`config.mk`:
```
export PLATFORM = ihp-sg13g2
export DESIGN_NAME = quiz_lockout_arbiter
export DESIGN_NICKNAME = d
export VERILOG_FILES = /design/src/rtl/quiz_lockout_arbiter.sv
export SDC_FILE = /design/constraint.sdc
export NUM_CORES = 1
export LEC_CHECK = 0
export BUFFER_PORTS_ARGS = -buffer_cell sg13g2_buf_4
export CAP_MARGIN = 30
export CORE_ASPECT_RATIO = 0.6
export CORE_MARGIN = 20
export CORE_UTILIZATION = 36
export DETAILED_ROUTE_END_ITERATION = 7
export GPL_ROUTABILITY_DRIVEN = 0
export SLEW_MARGIN = 20
export SYNTH_ARGS = -nofsm -noshare
export SYNTH_HDL_FRONTEND = slang
export SYNTH_SLANG_ARGS = --single-unit
export TNS_END_PERCENT = 10
```
`constraint.sdc`:
```
create_clock -name clk -period 2.56 [get_ports clk]
set_input_delay 0.128 -clock clk [delete_from_list [all_inputs] [get_ports clk]]
set_output_delay 0.128 -clock clk [all_outputs]
set_load 0.02 [all_outputs]
```
`src/rtl/quiz_lockout_arbiter.sv`:
```
// First-press-wins quiz arbiter: host arm, lockout, per-answer countdown and bell tone code.
// Optional early-press foul detection is built when QUIZ_FOUL_DETECT_EN is defined.
//
// state   | meaning
// IDLE    | waiting for host start
// ARMED   | armed, first press wins
// LOCKED  | winner latched, countdown running
// TIMEOUT | countdown expired, hold until clear
// FOUL    | early press in IDLE, hold until clear
module quiz_lockout_arbiter #(
  parameter int N_PLAYERS  = 8,
  parameter int ID_W       = 3,
  parameter int TICK_DIV   = 50000000,
  parameter int ANSWER_SEC = 10
) (
  input  logic                 clk,
  input  logic                 rst,
  input  logic                 start,
  input  logic                 clear,
  input  logic [N_PLAYERS-1:0] key_n,
  output logic [2:0]           state,
  output logic                 winner_valid,
  output logic [ID_W-1:0]      winner_id,
  output logic                 foul_valid,
  output logic [ID_W-1:0]      foul_id,
  output logic [7:0]           countdown,
  output logic [2:0]           bell_code
);

  localparam int TICK_W = $clog2(TICK_DIV);

  typedef enum logic [2:0] {
    S_IDLE    = 3'd0,
    S_ARMED   = 3'd1,
    S_LOCKED  = 3'd2,
    S_TIMEOUT = 3'd3,
    S_FOUL    = 3'd4
  } state_t;

  state_t                st;
  logic [N_PLAYERS-1:0]  sync1, sync2, sync3, press;
  logic [TICK_W-1:0]     tick_cnt;
  logic [ID_W-1:0]       press_id;

  // Buttons are active-low; a press is a registered 1->0 transition after the synchronizer.
  always_ff @(posedge clk or posedge rst) begin
    if (rst) begin
      sync1 <= '1;
      sync2 <= '1;
      sync3 <= '1;
      press <= '0;
    end else begin
      sync1 <= key_n;
      sync2 <= sync1;
      sync3 <= sync2;
      press <= sync3 & ~sync2;
    end
  end

  function automatic logic [ID_W-1:0] lowest_idx(input logic [N_PLAYERS-1:0] v);
    logic [ID_W-1:0] idx;
    idx = '0;
    for (int i = N_PLAYERS - 1; i >= 0; i--)
      if (v[i]) idx = ID_W'(i);
    return idx;
  endfunction

  assign press_id = lowest_idx(press);
  assign state    = st;

`ifdef QUIZ_FOUL_DETECT_EN
  logic            foul_valid_r;
  logic [ID_W-1:0] foul_id_r;
  assign foul_valid = foul_valid_r;
  assign foul_id    = foul_id_r;
`else
  assign foul_valid = 1'b0;
  assign foul_id    = '0;
`endif

  always_ff @(posedge clk or posedge rst) begin
    if (rst) begin
      st           <= S_IDLE;
      winner_valid <= 1'b0;
      winner_id    <= '0;
      countdown    <= '0;
      bell_code    <= '0;
      tick_cnt     <= '0;
`ifdef QUIZ_FOUL_DETECT_EN
      foul_valid_r <= 1'b0;
      foul_id_r    <= '0;
`endif
    end else if (clear) begin
      st           <= S_IDLE;
      winner_valid <= 1'b0;
      countdown    <= '0;
      bell_code    <= '0;
`ifdef QUIZ_FOUL_DETECT_EN
      foul_valid_r <= 1'b0;
`endif
    end else begin
      case (st)
        S_IDLE: begin
          if (start) begin
            st <= S_ARMED;
`ifdef QUIZ_FOUL_DETECT_EN
          end else if (|press) begin
            st           <= S_FOUL;
            foul_valid_r <= 1'b1;
            foul_id_r    <= press_id;
            bell_code    <= 3'd5;
`endif
          end
        end
        S_ARMED: begin
          if (|press) begin
            st           <= S_LOCKED;
            winner_valid <= 1'b1;
            winner_id    <= press_id;
            countdown    <= 8'(ANSWER_SEC);
            tick_cnt     <= '0;
            bell_code    <= 3'd1;
          end
        end
        S_LOCKED: begin
          if (tick_cnt == TICK_W'(TICK_DIV - 1)) begin
            tick_cnt <= '0;
            // Win chime lasts only until the first tick wrap.
            if (countdown <= 8'd1) begin
              st        <= S_TIMEOUT;
              countdown <= '0;
              bell_code <= 3'd7;
            end else begin
              countdown <= countdown - 8'd1;
              bell_code <= 3'd0;
            end
          end else begin
            tick_cnt <= tick_cnt + TICK_W'(1);
          end
        end
        S_TIMEOUT: ;
`ifdef QUIZ_FOUL_DETECT_EN
        S_FOUL: ;
`endif
        default: st <= S_IDLE;
      endcase
    end
  end

endmodule

```
==> metrics <==
status complete, but fails checks; violations in the final reports fanout limit; Synth top cells by count dfrbpq_1 (74), inv_1 (35), nor2_1 (31); count of H-tree levels built during CTS 4; worst endpoint required time 2.73 ns; Clk Latency, worst-skew pair 0.30 ns; number of global-route vias before repair between 3,000 and 4,000; clock period minus final worst setup slack about 1.8 ns; Slew Viols, Final 0; share of final-layout standard cells stronger than drive strength 1 10.3%; commonest register cell after synthesis dfrbpq_1; Power per Cell Area about 440 mW/mm²; overall routed net length 11.7 mm; class of the tightest hold or removal check primary input to flip-flop; number of nets in the layout around 470; pins over their fanout limit 1; buffer depth of the longest clock path 2; number of distinct standard cells referenced by the synthesized netlist 30; vias per inst roughly 6.3; count of endpoints failing hold in the final timing report 0; CP Capture Type flip-flop; Lkg Pwr 623 nW; startpoint types flip-flop; post-cts hold buffer count 8; I/O Buffers 28; first-pass GRT wire length approximately 19 mm; number of vias after detailed routing roughly 2,900; drt first pass iters 4; largest net degree at the start of global routing 17; post-route fraction of the period consumed by the critical path between 70% and 80%; unrepaired setup endpoints after global routing false; detailed placer's ending HPWL roughly 8.7 mm; antenna violations before repair 0; post-CTS setup buffer count 0; DRC errors left 0; clock buffers created by TritonCTS 17; final routed wire length divided by cell count roughly 25 µm; most repeated cell in the gate-level netlist after synthesis dfrbpq_1; Well Taps 0; flip-flop and latch count after synthesis 74; core area about 0.017 mm²; drt first-iter violations roughly 120; final setup TNS 0 ns; total of endpoints with negative setup slack in the final report 0; relative slew slack ~83%; setup skew after layout around 0.0086 ns; count of antenna diodes in the layout 0; number of fill cells between 900 and 1,000; Starting Density 38.1%; peak fanout along the critical path 8; proportion of synthesized chip area in sequential cells a little under three fifths; P&R area growth vs syn 21.9%; mean instance size in the synthesized netlist around 17 µm²; share of Yosys cell area claimed by the top area cell type a little under three fifths; worst-case vdd ir drop a little under 9000 µV; clock-pin slew of the registers on the worst-case setup and hold paths ~0.030 ns; Max Clock Freq 551 MHz; TritonCTS clock tree done; Die Outline Area 0.0306 mm²; number of clock sinks seen by CTS 74; number of synthesis warnings 1; Worst Tran Pin Value 0.434 ns; Arr. time, crit path 1.99 ns; top area cells in the synthesized netlist dfrbpq_1 (56%), nand4_1 (4.9%), nand3_1 (3.9%); Post-Syn Area 0.00645 mm²; number of antenna-violating nets in the routed design 0; Root Buffer Master buf_8; number of cells produced by synthesis between 300 and 400; WS Path Type flip-flop to flip-flop; all-layer global routing usage roughly 5.5%; post-cts resize count 0; Max-cap violations 0; Row Count 26; Yosys top cell by area dfrbpq_1; Layout Utilization 46.4%; die outline width ~210 µm; number of top-level design ports 34; die height 144 µm; remaining global-route overflow 0
-- area by class of cell --
| cell class | count | area [µm²] | area share, % |
|---|---|---|---|
| clock buffer | 17 | 749 | 9.54 |
| sequential | 74 | 3630 | 46.1 |
| timing repair buffer | 70 | 784 | 9.97 |
| clock inverter | 6 | 32.7 | 0.416 |
| inverter | 35 | 191 | 2.42 |
| multi-input combinational | 251 | 2440 | 31.1 |
| tie | 5 | 36.3 | 0.462 |
-- kinds of logic after synthesis --
group           share of synthesized area (%)
buf+inv                                  5.82
compound gates                           9.62
mux                                      1.41
simple gates                             26.6
flops                                    56.2
other cells                             0.113
xor+xnor                                0.225
-- state kept, by name (all words and copies together), names as in the netlist --
signal / flops
winner_valid: 1
sync1: 8
bell_code: 2
sync2: 8
state: 2
winner_id: 3
tick_cnt: 26
sync3: 8
countdown: 8
press: 8
-- power by group --
group | internal (mW) | switching [mW]
sequential | 1.71 | 0.0813
clock | 0.941 | 0.384
combinational | 0.139 | 0.186
-- worst max-delay path, cell delays in order (launching register included) --
cell and delay (ns):
dfrbpq_1 0.24, nand4_1 0.32, nor4_1 0.27, nand4_1 0.30, buf_1 0.21, and2_1 0.20
mux2_1 0.16
-- cell usage in the layout (no fill, tap or decap), types with 11 or more instances in the layout --
cell type  instances
a21oi_1           19
buf_1             34
buf_16            16
buf_4             28
dfrbpq_1          74
inv_1             41
nand2_1           22
nand3_1           28
nand4_1           29
nor2_1            31
nor2b_1           11
nor3_1            14
nor4_1            11
o21ai_1           27
-- worst paths after layout --
| check | cells after the start | slack [ns] | from | endpoint |
|---|---|---|---|---|
| worst max-delay path | 6 | 0.75 | tick_cnt[0] | bell_code[1] |
| worst min-delay path | 4 | 0.09 | clear | state[0] |
| worst max register to register | 6 | 0.75 | tick_cnt[0] | bell_code[1] |
| worst min register to register | 0 | 0.19 | sync1[2] | sync2[2] |
| max in group asynchronous | 5 | 1.71 | rst | press[2] |
| min in group asynchronous | 2 | 0.10 | rst | sync1[0] |
-- metal layers --
metal,GRT usage (%),vias up,wire length [µm]
Metal1,-,1538,-
Metal3,10.4,31,6000
Metal2,12.0,1333,5470
Metal4,0,4,119
Metal5,0,-,70
-- through the flow --
stage	cell area, µm²	total power [mW]	setup slack, ns	hold slack, ns	cells
4_1_cts	7860	3.46	0.742	0.0771	458
5_1_grt	7860	3.55	0.572	0.0808	458
3_3_place_gp	6950	2.10	0.801	0.184	427
3_5_place_dp	6950	2.11	0.756	0.184	427
6_report	7860	3.44	0.745	0.0877	458
2_1_floorplan	6480	1.98	0.936	0.179	388
(Power assumes the default switching activity.)
